### config.mk
export PLATFORM = ihp-sg13g2
export DESIGN_NAME = seq_ctrl
export DESIGN_NICKNAME = d
export VERILOG_FILES = /design/src/rtl/seq_ctrl.sv
export SDC_FILE = /design/constraint.sdc
export NUM_CORES = 1
export LEC_CHECK = 0
export BUFFER_PORTS_ARGS = -buffer_cell sg13g2_buf_2
export CORE_MARGIN = 17
export CORE_UTILIZATION = 40
export DETAILED_ROUTE_END_ITERATION = 8
export PLACE_DENSITY = 0.76
export SLEW_MARGIN = 10
export SYNTH_ARGS = -nofsm -noshare
export SYNTH_HDL_FRONTEND = slang
export SYNTH_SLANG_ARGS = --single-unit
### constraint.sdc
create_clock -name clk_i -period 1.35 [get_ports clk_i]
set_clock_uncertainty 0.2 [all_clocks]
set_input_delay 0.2025 -clock clk_i [delete_from_list [all_inputs] [get_ports clk_i]]
set_output_delay 0.2025 -clock clk_i [all_outputs]
set_load 0.05 [all_outputs]
### src/rtl/seq_ctrl.sv
// Multi-cycle fetch/decode/execute sequencer for the accumulator CPU.
// Optional feature: define SINGLE_STEP_EN to add step_i single-instruction stepping from IDLE.
`timescale 1ns/1ps

module seq_ctrl #(
    parameter int unsigned ADDR_W = 5,
    parameter int unsigned DATA_W = 8
) (
    input  logic              clk_i,
    input  logic              rst_i,
    input  logic              run_i,
`ifdef SINGLE_STEP_EN
    input  logic              step_i,
`endif
    output logic              mem_req_o,
    output logic              mem_we_o,
    output logic [ADDR_W-1:0] mem_addr_o,
    input  logic              mem_ack_i,
    input  logic [DATA_W-1:0] mem_rdata_i,
    input  logic              z_i,
    input  logic              c_i,
    output logic              wr_o,
    output logic              wf_o,
    output logic              alu_o,
    output logic              ldi_o,
    output logic [ADDR_W-1:0] imm_o,
    output logic [ADDR_W-1:0] pc_o,
    output logic [DATA_W-1:0] ir_o,
    output logic              busy_o
);

    localparam int unsigned OP_W = 3;

    localparam logic [OP_W-1:0] OP_ADD = 3'b000;
    localparam logic [OP_W-1:0] OP_SUB = 3'b001;
    localparam logic [OP_W-1:0] OP_LDA = 3'b010;
    localparam logic [OP_W-1:0] OP_STA = 3'b011;
    localparam logic [OP_W-1:0] OP_JMP = 3'b100;
    localparam logic [OP_W-1:0] OP_JZ  = 3'b101;
    localparam logic [OP_W-1:0] OP_JC  = 3'b110;
    localparam logic [OP_W-1:0] OP_LDI = 3'b111;

    typedef enum logic [2:0] {
        S_IDLE     = 3'd0,
        S_FETCH    = 3'd1,
        S_DECODE   = 3'd2,
        S_EXEC_MEM = 3'd3,
        S_EXEC     = 3'd4
    } state_e;

    state_e            state_q;
    logic [ADDR_W-1:0] pc_q;
    logic [DATA_W-1:0] ir_q;
`ifdef SINGLE_STEP_EN
    logic              step_q;
`endif

    logic [OP_W-1:0]   op;
    logic [ADDR_W-1:0] imm;
    logic              is_fetch;
    logic              is_mem;
    logic              is_exec;
    logic              mem_done;
    logic              jump_taken;
    state_e            boundary_state;

    assign op       = ir_q[DATA_W-1 -: OP_W];
    assign imm      = ir_q[ADDR_W-1:0];
    assign is_fetch = (state_q == S_FETCH);
    assign is_mem   = (state_q == S_EXEC_MEM);
    assign is_exec  = (state_q == S_EXEC);
    assign mem_done = is_mem & mem_ack_i;

    assign jump_taken = (op == OP_JMP)
                      | ((op == OP_JZ) & z_i)
                      | ((op == OP_JC) & c_i);

    // run_i is only consulted here, at the end of an instruction
    assign boundary_state = run_i ? S_FETCH : S_IDLE;

    always_ff @(posedge clk_i) begin
        if (rst_i) begin
            state_q <= S_IDLE;
            pc_q    <= '0;
            ir_q    <= '0;
`ifdef SINGLE_STEP_EN
            step_q  <= 1'b0;
`endif
        end else begin
            case (state_q)
                S_IDLE: begin
                    if (run_i) begin
                        state_q <= S_FETCH;
                    end
`ifdef SINGLE_STEP_EN
                    else if (step_i) begin
                        state_q <= S_FETCH;
                        step_q  <= 1'b1;
                    end
`endif
                end
                S_FETCH: begin
                    if (mem_ack_i) begin
                        ir_q    <= mem_rdata_i;
                        pc_q    <= pc_q + ADDR_W'(1);
                        state_q <= S_DECODE;
                    end
                end
                S_DECODE: begin
                    state_q <= op[OP_W-1] ? S_EXEC : S_EXEC_MEM;
                end
                S_EXEC_MEM: begin
                    if (mem_ack_i) begin
                        state_q <= boundary_state;
`ifdef SINGLE_STEP_EN
                        step_q  <= 1'b0;
`endif
                    end
                end
                S_EXEC: begin
                    if (jump_taken) begin
                        pc_q <= imm;
                    end
                    state_q <= boundary_state;
`ifdef SINGLE_STEP_EN
                    step_q  <= 1'b0;
`endif
                end
                default: begin
                    state_q <= S_IDLE;
                end
            endcase
        end
    end

    // Memory port is decoded from the registered state; stable until ack
    assign mem_req_o  = is_fetch | is_mem;
    assign mem_we_o   = is_mem & (op == OP_STA);
    assign mem_addr_o = is_fetch ? pc_q : (is_mem ? imm : '0);

    // Datapath strobes fire only in the completing execute cycle
    assign wr_o  = (mem_done & (op != OP_STA)) | (is_exec & (op == OP_LDI));
    assign wf_o  = mem_done & ((op == OP_ADD) | (op == OP_SUB));
    assign alu_o = mem_done & (op == OP_SUB);
    assign ldi_o = is_exec & (op == OP_LDI);

    assign imm_o  = imm;
    assign pc_o   = pc_q;
    assign ir_o   = ir_q;
    assign busy_o = (state_q != S_IDLE);

    logic unused_op_lda;
    assign unused_op_lda = (op == OP_LDA);

endmodule

==> key figures, run 1 <==
Logic synthesis
  • Post-synthesis cell area: between 1500 and 2000 um^2
  • Synthesized flop and latch total: 16
  • Mapped Cells: 135
  • Netlist cell types: 29
  • Avg Cell Area, Syn: 14.1 um^2
  • Ys Warns: 1
  • Post-synthesis sequential area ratio: between 40 and 50%

Detailed routing
  • DR WL/cell: roughly 23 um
  • Metal4 WL: 363 um
  • Wire length on Metal3: roughly 2.1 mm
  • Final wirelength: around 5.3 mm
  • Post-DRT Antenna Nets: 0
  • Via density per instance: roughly 5.5
  • DRC: 0
  • Drt pass-1 iters: 4
  • Iter 0 DRT Violations: 176
  • Post-route Metal2 wirelength: roughly 2.8 mm
  • Vias: between 1,000 and 1,500
  • Max Used Layer: Metal4

Placed design
  • Dpl cells: ~200
  • GP Congestion: approximately 0.53
  • IO Port Bufs: 43
  • Dpl hpwl: 3.57 mm
  • Placed Area: between 2000 and 2500 um^2

Hold path
  • Worst Hold Depth: 3
  • Hold path startpoint: mem_ack_i
  • Worst hold endpoint: state_q[1]$_SDFFE_PP0P_
  • Hold Crit Class: input pin to flip-flop

Layout
  • Fill count: ~230
  • Post-route cell area: about 2900 um^2
  • Antenna cells: 0
  • Share of layout cells above drive strength 1: 35.3%
  • # nets final: approximately 240
  • Finished Layout Cells: around 220
  • Area Overhead vs Synth: 52.4%

Worst setup path
  • RR Startpoint: state_q[2]$_SDFFE_PP0P_
  • Worst R2R End: ir_o[6]$_SDFFE_PP0P_
  • CP arrival: between 0.9 and 1 ns
  • Worst setup path category: flip-flop to primary output
  • Worst setup SP type: flip-flop
  • R2R cell count: 8
  • CP required: about 0.95 ns
  • Worst Setup End Kind: primary output
  • Reg2reg setup slack: 0.07 ns
  • Setup crit start: state_q[2]$_SDFFE_PP0P_
  • Crit path max fanout: 3

Job
  • Max Cap Viol: 0

STA
  • Final setup margin: -0.0372 ns
  • Unrepaired setup endpoints after global routing: true
  • Min Clock Period, post-route: 1.39 ns
  • Final Hold Slack: a little under 0.04 ns
  • Period utilization: 103%
  • Count of final setup violators: 2
  • Least-Margin Pin Slew: 0.186 ns
  • Post-Route Setup TNS: -0.0549 ns
  • Final Max Slew Viols: 0
  • Hold Fails Final Rpt: 0
  • Pins over their fanout limit: 0
  • Fmax: 721 MHz
  • Max-slew headroom: 92.6%

Global routing
  • Initial antenna violation count: 0
  • First-pass GRT wire length: between 7 and 8 mm
  • Largest net degree at the start of global routing: 9
  • GRT overflow: 0
  • Vias in the first global route: 1,178
  • Overall Global Routing Usage: about 7%

Run status
  • Status: finished with violations
  • Failing checks: setup timing

Floorplan
  • IO Pins: between 40 and 50
  • DIE AREA: about 11,000 um^2
  • Core Region: roughly 4400 um^2
  • Die W: slightly above 100 um
  • Row count: 17
  • Starting Density: between 40% and 50%
  • TAP cells: 0
  • Die Ht: approximately 100 um

Pwr
  • Leak: 117 nW
  • Overall power: between 1 and 1.5 mW
  • Max VDD drop: slightly below 4000 uV
  • Pwr dens: around 380 nW/um^2

CTS
  • Clock Latency Late Sink: ~0.19 ns
  • H-tree levels: 2
  • CTS root buf: buf_2
  • Clk pin slew, worst setup/hold paths: 0.06 ns
  • Max Buffers Root-to-Sink: 2
  • Clock sinks: 16
  • Num CTS Buffers: 5
  • TritonCTS clock tree: built
worst max-delay path: stages (launching register included):
cell	delay [ns]
dfrbpq_2	0.20
nand2b_2	0.12
inv_4	0.03
nand3_1	0.10
buf_1	0.10
nor2_1	0.06
or2_2	0.11
buf_8	0.09
cell type report:
class	instances	area [um^2]	share of cell area [%]
clock buffers	8	67.1	2.31
inverters	7	56.2	1.94
repair buffers	77	896	30.9
tie cells	16	116	4.00
multi-input cells	100	974	33.6
flip-flops and latches	16	793	27.3
Yosys cell counts (all sizes together):
cell,n,area [um^2]
nor2,6,47.2
a22oi,2,21.7
o21ai,4,36.3
and2,3,27.2
tiehi,1,7.26
nand2,31,225
nor2b,2,18.1
buf,10,127
inv,7,56.2
nand2b,3,32.7
dlygate4sd1,1,14.5
nor4,4,54.4
a21o,6,76.2
nor3,9,81.6
a21oi,19,172
dfrbpq,16,784
and3,1,12.7
a221oi,1,14.5
and4,1,14.5
mux2,1,18.1
or2,3,27.2
nand3,4,36.3
cells by family after synthesis:
group / count (synthesis) / synth area share (%)
simple gates: 67 / 30.3
compound gates: 32 / 16.9
buf+inv: 18 / 10.4
flops: 16 / 41.1
mux: 1 / 0.952
other cells: 1 / 0.381
stage by stage:
step	worst slack (ns)	util, %
2_1_floorplan	-0.203	-
3_3_place_gp	0.105	54.0
3_5_place_dp	0.0787	54.0
4_1_cts	-0.0104	61.6
5_1_grt	-0.120	65.8
6_report	-0.0372	65.8
report_power, final:
group	switching [mW]	internal, mW	total [mW]
Combinational	0.124	0.0890	0.213
Sequential	0.0151	0.662	0.677
Clock	0.113	0.0981	0.211
Total	0.251	0.849	1.10
routing by layer:
layer / vias to the layer above / GRT usage [%]
Metal3: 56 / 9.78
Metal4: 0 / 0.366
Metal5: - / 0
Metal1: 625 / -
Metal2: 559 / 18.5
layout by cell type (no fill, tap or decap), types with 4 or more instances in the layout:
master         instances
a21oi_2                5
nand3_1                4
o21ai_1                4
buf_2                 41
nor3_1                 8
buf_8                  9
buf_1                 20
tiehi                 16
nor2_1                 4
nand2_1               30
buf_4                  6
a21oi_1               14
dlygate4sd3_1          9
dfrbpq_1              11
a21o_1                 6
inv_1                  5
dfrbpq_2               5
worst max path at each step:
stage	end	slack, ns	cells past startpoint
6_report	wr_o	-0.04	7
3_3_place_gp	alu_o	0.10	6
2_1_floorplan	alu_o	-0.20	5
3_5_place_dp	pc_o[1]$_SDFFE_PP0P_	0.08	6
4_1_cts	wr_o	-0.01	7
5_1_grt	alu_o	-0.12	6
flip-flops by register name, indices dropped and copies added, names as in the netlist:
name     cells
ir_o         8
state_q      3
pc_o         5
repair_timing:
item	CTS	global route
resized for setup	11	27
hold endpoints to repair	8	1
hold buffers	8	1
setup endpoints to repair	9	24
setup buffers	11	7
pin swaps	6	6
Note: power is estimated with default switching activity, not from simulation.
==> run 2: changes to the inputs <==
- CELL_PAD_IN_SITES_DETAIL_PLACEMENT: not set -> 0
- CELL_PAD_IN_SITES_GLOBAL_PLACEMENT: not set -> 1
- CORE_UTILIZATION: 40 -> 37
- PLACE_DENSITY: 0.76 -> 0.9
==> key figures, run 2 (synthesis results as in run 1) <==
Run status
  • Status: finished with violations
  • Failing checks: setup timing

Detailed routing
  • DRC: 0
  • DR WL/cell: 22.4 um
  • Post-DRT Antenna Nets: 0
  • Drt pass-1 iters: 4
  • Final wirelength: approximately 5.0 mm
  • Vias: approximately 1,200
  • Iter 0 DRT Violations: 94
  • Via density per instance: about 5.2

STA
  • Final Hold Slack: 0.0730 ns
  • Max-slew headroom: slightly above 90%
  • Hold Fails Final Rpt: 0
  • Final Max Slew Viols: 0
  • Unrepaired setup endpoints after global routing: true
  • Count of final setup violators: 3
  • Pins over their fanout limit: 0
  • Least-Margin Pin Slew: between 0.15 and 0.2 ns
  • Period utilization: 103%
  • Fmax: between 700 and 800 MHz
  • Final setup margin: -0.0375 ns
  • Min Clock Period, post-route: 1.39 ns

Floorplan
  • Die Ht: 106 um
  • Die W: roughly 110 um
  • Starting Density: 39.4%
  • Row count: 18
  • DIE AREA: between 10,000 and 15,000 um^2
  • Core Region: 4830 um^2
  • TAP cells: 0
  • IO Pins: 44

Layout
  • Antenna cells: 0
  • Final core occ: between 50% and 60%
  • Area Overhead vs Synth: 51.5%
  • Most common cell after layout, fill and taps aside: buf_2
  • Max reg flops: 8
  • Post-route cell area: a little under 3000 um^2
  • Share of layout cells above drive strength 1: 35.0%
  • Most frequent cells in the layout: buf_2 (41), nand2_1 (31), buf_1 (18)
  • # nets final: 236

Placed design
  • Pre-CTS WS: a little over 0.07 ns
  • GP Congestion: between 0.5 and 0.6
  • IO Port Bufs: 43
  • Dpl hpwl: around 3.8 mm
  • Placed Area: roughly 2400 um^2

Worst setup path
  • Crit path max fanout: 6
  • Worst setup SP type: flip-flop
  • Slowest cell on crit path: dfrbpq_2
  • Worst setup path category: flip-flop to primary output
  • Crit-path max cell delay: between 0.15 and 0.2 ns
  • CP required: between 0.9 and 1 ns
  • Cell Chain, Critical Path: nand2b_2 -> buf_1 -> buf_8 -> nor4_2 -> buf_8
  • CP arrival: between 0.9 and 1 ns
  • Most frequent cell on the critical path: buf_8
  • Worst Setup End Kind: primary output

CTS
  • Max Buffers Root-to-Sink: 2
  • CTS root buf: buf_4
  • H-tree levels: 2
  • Num CTS Buffers: 5
  • Clk pin slew, worst setup/hold paths: about 0.04 ns
  • Clock sinks: 16
  • TritonCTS clock tree: built
  • Clock Latency Late Sink: 0.19 ns

Pwr
  • Pwr dens: a little over 400 nW/um^2
  • Max VDD drop: about 3600 uV
  • Leak: roughly 140 nW

Global routing
  • Overall Global Routing Usage: approximately 6.5%
  • Vias in the first global route: 1,168
  • Largest net degree at the start of global routing: 9
  • GRT overflow: 0
  • Initial antenna violation count: 0
  • First-pass GRT wire length: approximately 7.8 mm

Job
  • Max Cap Viol: 0

Hold path
  • Hold Crit Class: input pin to flip-flop
## run 2: worst max-delay path: cells and delay by family (launching register included)
kind                   cells  cell delay [ns]
buffers and inverters      3             0.32
DFF                        1             0.19
and+or+nand+nor            2             0.29
## run 2: report_power, final
| part | switching [mW] | total [mW] | internal, mW |
|---|---|---|---|
| sequential | 0.0113 | 0.675 | 0.664 |
| clock | 0.121 | 0.282 | 0.161 |
| combinational | 0.123 | 0.205 | 0.0821 |
## run 2: routing by layer
layer   share of wire (%)  global-route usage [%]  vias up  wire, um
Metal1                  -                       -      627         -
Metal3                 38                    8.91       36      1920
Metal2                 57                    18.2      504      2870
Metal5                  0                       0        -         0
Metal4                4.4                       0        0       221
## run 2: through the flow
step	instances	setup TNS, ns	power [mW]
4_1_cts	221	-0.0258	1.15
5_1_grt	223	-0.379	1.21
6_report	223	-0.0778	1.16
2_1_floorplan	150	-0.390	0.797
3_3_place_gp	196	0	0.842
3_5_place_dp	196	0	0.847
## run 2: area by class of cell
| class | count | area, um^2 |
|---|---|---|
| inverter | 7 | 56.2 |
| sequential | 16 | 789 |
| multi-input combinational | 100 | 971 |
| timing repair buffer | 76 | 860 |
| fill | 298 | 1950 |
| tie | 16 | 116 |
| clock buffer | 8 | 94.3 |
## run 2: repair_timing
| action | CTS | global route |
|---|---|---|
| setup buffers | 8 | 2 |
| gates resized for setup | 17 | 15 |
| pin swaps | 4 | 6 |
| endpoints found under the hold margin | 10 | 0 |
| hold buffers | 9 | 0 |
| setup endpoints to repair | 10 | 19 |
## run 2: final timing paths
kind	startpoint	endpoint	slack, ns	cells after the start
worst max-delay path	state_q[2]$_SDFFE_PP0P_	mem_we_o	-0.04	5
worst min-delay path	run_i	state_q[0]$_SDFFE_PP0P_	0.07	4
worst max register to register	state_q[2]$_SDFFE_PP0P_	pc_o[2]$_SDFFE_PP0P_	0.10	8
worst min register to register	ir_o[4]$_SDFFE_PP0P_	ir_o[4]$_SDFFE_PP0P_	0.15	2
==> run 3: changes to the inputs <==
- PLACE_DENSITY: 0.9 -> 0.77
==> key figures, run 3 (synthesis results as in run 1) <==
Floorplan
  • Die W: 106 um
  • Starting Density: between 30% and 40%
  • Core Region: slightly below 5000 um^2
  • Row count: 18
  • Die Ht: 106 um
  • IO Pins: 44
  • TAP cells: 0
  • DIE AREA: 11,200 um^2

Hold path
  • Worst Hold Depth: 3
  • Hold Crit Class: input pin to flip-flop
  • Worst hold endpoint: state_q[1]$_SDFFE_PP0P_
  • Hold path startpoint: mem_ack_i

STA
  • Max-slew headroom: between 90% and 100%
  • Period utilization: 103%
  • Final Hold Slack: about 0.05 ns
  • Pins over their fanout limit: 0
  • Final setup margin: -0.0436 ns
  • Final Max Slew Viols: 0
  • Least-Margin Pin Slew: between 0.15 and 0.2 ns
  • Hold Fails Final Rpt: 0
  • Post-Route Setup TNS: -0.0635 ns
  • Fmax: around 720 MHz
  • Min Clock Period, post-route: about 1.4 ns
  • Unrepaired setup endpoints after global routing: true
  • Count of final setup violators: 3

Detailed routing
  • Iter 0 DRT Violations: 85
  • Via density per instance: roughly 5.1
  • DR WL/cell: between 20 and 25 um
  • DRC: 0
  • Drt pass-1 iters: 4
  • Final wirelength: ~4.7 mm
  • Vias: ~1,100
  • Post-DRT Antenna Nets: 0

Global routing
  • Overall Global Routing Usage: about 6.1%
  • Initial antenna violation count: 0
  • First-pass GRT wire length: around 7.3 mm
  • GRT overflow: 0
  • Vias in the first global route: about 1,100
  • Largest net degree at the start of global routing: 9

Layout
  • Post-route cell area: between 2000 and 3000 um^2
  • Most common cell after layout, fill and taps aside: buf_2
  • Most frequent cells in the layout: buf_2 (40), nand2_1 (31), tiehi (16)
  • # nets final: between 200 and 250
  • Area Overhead vs Synth: 52.5%
  • Fill count: approximately 290
  • Share of layout cells above drive strength 1: roughly 36%
  • Antenna cells: 0
  • Max reg flops: 8

CTS
  • CTS root buf: buf_4
  • Num CTS Buffers: 5
  • Clock sinks: 16
  • Clk pin slew, worst setup/hold paths: 0.04 ns
  • TritonCTS clock tree: built
  • Clock Latency Late Sink: between 0.15 and 0.2 ns
  • H-tree levels: 2
  • Max Buffers Root-to-Sink: 2

Placed design
  • GP Congestion: a little over 0.5
  • Dpl hpwl: roughly 3.5 mm
  • Placed Area: 2380 um^2
  • IO Port Bufs: between 40 and 50

Worst setup path
  • Worst R2R End: pc_o[4]$_SDFFE_PP0P_
  • RR Startpoint: state_q[2]$_SDFFE_PP0P_
  • Reg2reg setup slack: around 0.04 ns
  • CP required: 0.95 ns
  • Cell Chain, Critical Path: nand2b_2 -> inv_4 -> nand3_1 -> nor3_2 -> and2_2 -> buf_8
  • Worst setup SP type: flip-flop
  • Slowest cell on crit path: dfrbpq_2
  • CP arrival: between 0.9 and 1 ns
  • Crit-path leading delay family: simple AND/OR/NAND/NOR gates
  • Worst Setup End Kind: primary output
  • Buf+Inv Stages, Crit Path: 2
  • R2R cell count: 9
  • Crit-path max cell delay: ~0.20 ns
  • Crit path max fanout: 4
  • Worst setup path category: flip-flop to primary output

Job
  • Max Cap Viol: 0

Pwr
  • Leak: about 140 nW
  • Max VDD drop: between 4000 and 5000 uV
  • Pwr dens: approximately 400 nW/um^2

Run status
  • Failing checks: setup timing
  • Status: finished with violations
[run 3: cell types whose count changed in the layout (fill, tap and decap cells not counted), sizes merged]
cell and delta:
buf -1
[run 3: tightest hold or removal path, cell delays in order]
cell and delay (ns):
buf_2 0.08, a21oi_1 0.09, nor4_1 0.04
[run 3: power by group]
group | total, mW | switching, mW | internal (mW)
combinational | 0.199 | 0.118 | 0.0815
sequential | 0.677 | 0.0132 | 0.664
clock | 0.281 | 0.120 | 0.161
total | 1.16 | 0.251 | 0.906
[run 3: worst max path at each step]
| stage | slack, ns | end | start | cells after the start |
|---|---|---|---|---|
| 6_report | -0.04 | alu_o | state_q[2]$_SDFFE_PP0P_ | 6 |
| 5_1_grt | -0.08 | alu_o | state_q[2]$_SDFFE_PP0P_ | 6 |
| 4_1_cts | -0.04 | mem_we_o | state_q[2]$_SDFFE_PP0P_ | 4 |
| 3_5_place_dp | 0.05 | pc_o[2]$_SDFFE_PP0P_ | z_i | 6 |
| 3_3_place_gp | 0.07 | pc_o[2]$_SDFFE_PP0P_ | z_i | 6 |
| 2_1_floorplan | -0.20 | alu_o | state_q[2]$_SDFFE_PP0P_ | 5 |
[run 3: stage by stage]
step                power, mW  util, %  setup WS, ns  cells
floorplan               0.797        -        -0.203    150
global placement        0.844     49.2        0.0722    195
detailed placement      0.845     49.2        0.0540    195
CTS                      1.15     56.8       -0.0419    217
global route             1.21     60.1       -0.0845    222
finish                   1.16     60.1       -0.0436    222
[run 3: timing repair]
| item | in CTS | in global routing |
|---|---|---|
| gates cloned | 0 | 0 |
| setup buffers | 6 | 6 |
| hold buffers | 9 | 0 |
| hold endpoints to repair | 10 | 0 |
| resized for setup | 16 | 23 |
| pin swaps | 2 | 7 |
| endpoints found under the setup margin | 10 | 23 |
[run 3: layer usage]
layer / up-vias / GRT usage (%) / routed length [um]
Metal1: 624 / - / -
Metal2: 486 / 16.0 / 2650
Metal3: 19 / 9.34 / 1920
Metal4: 0 / 0 / 100
Metal5: - / 0 / 0
[run 3: final cells by class]
cell class,instances,area (um^2),share of cell area [%]
clock buffers,8,94.3,3.25
inverters,7,56.2,1.94
tie cells,16,116,4.00
flip-flops and latches,16,789,27.2
repair buffers,75,882,30.4
multi-input cells,100,967,33.3
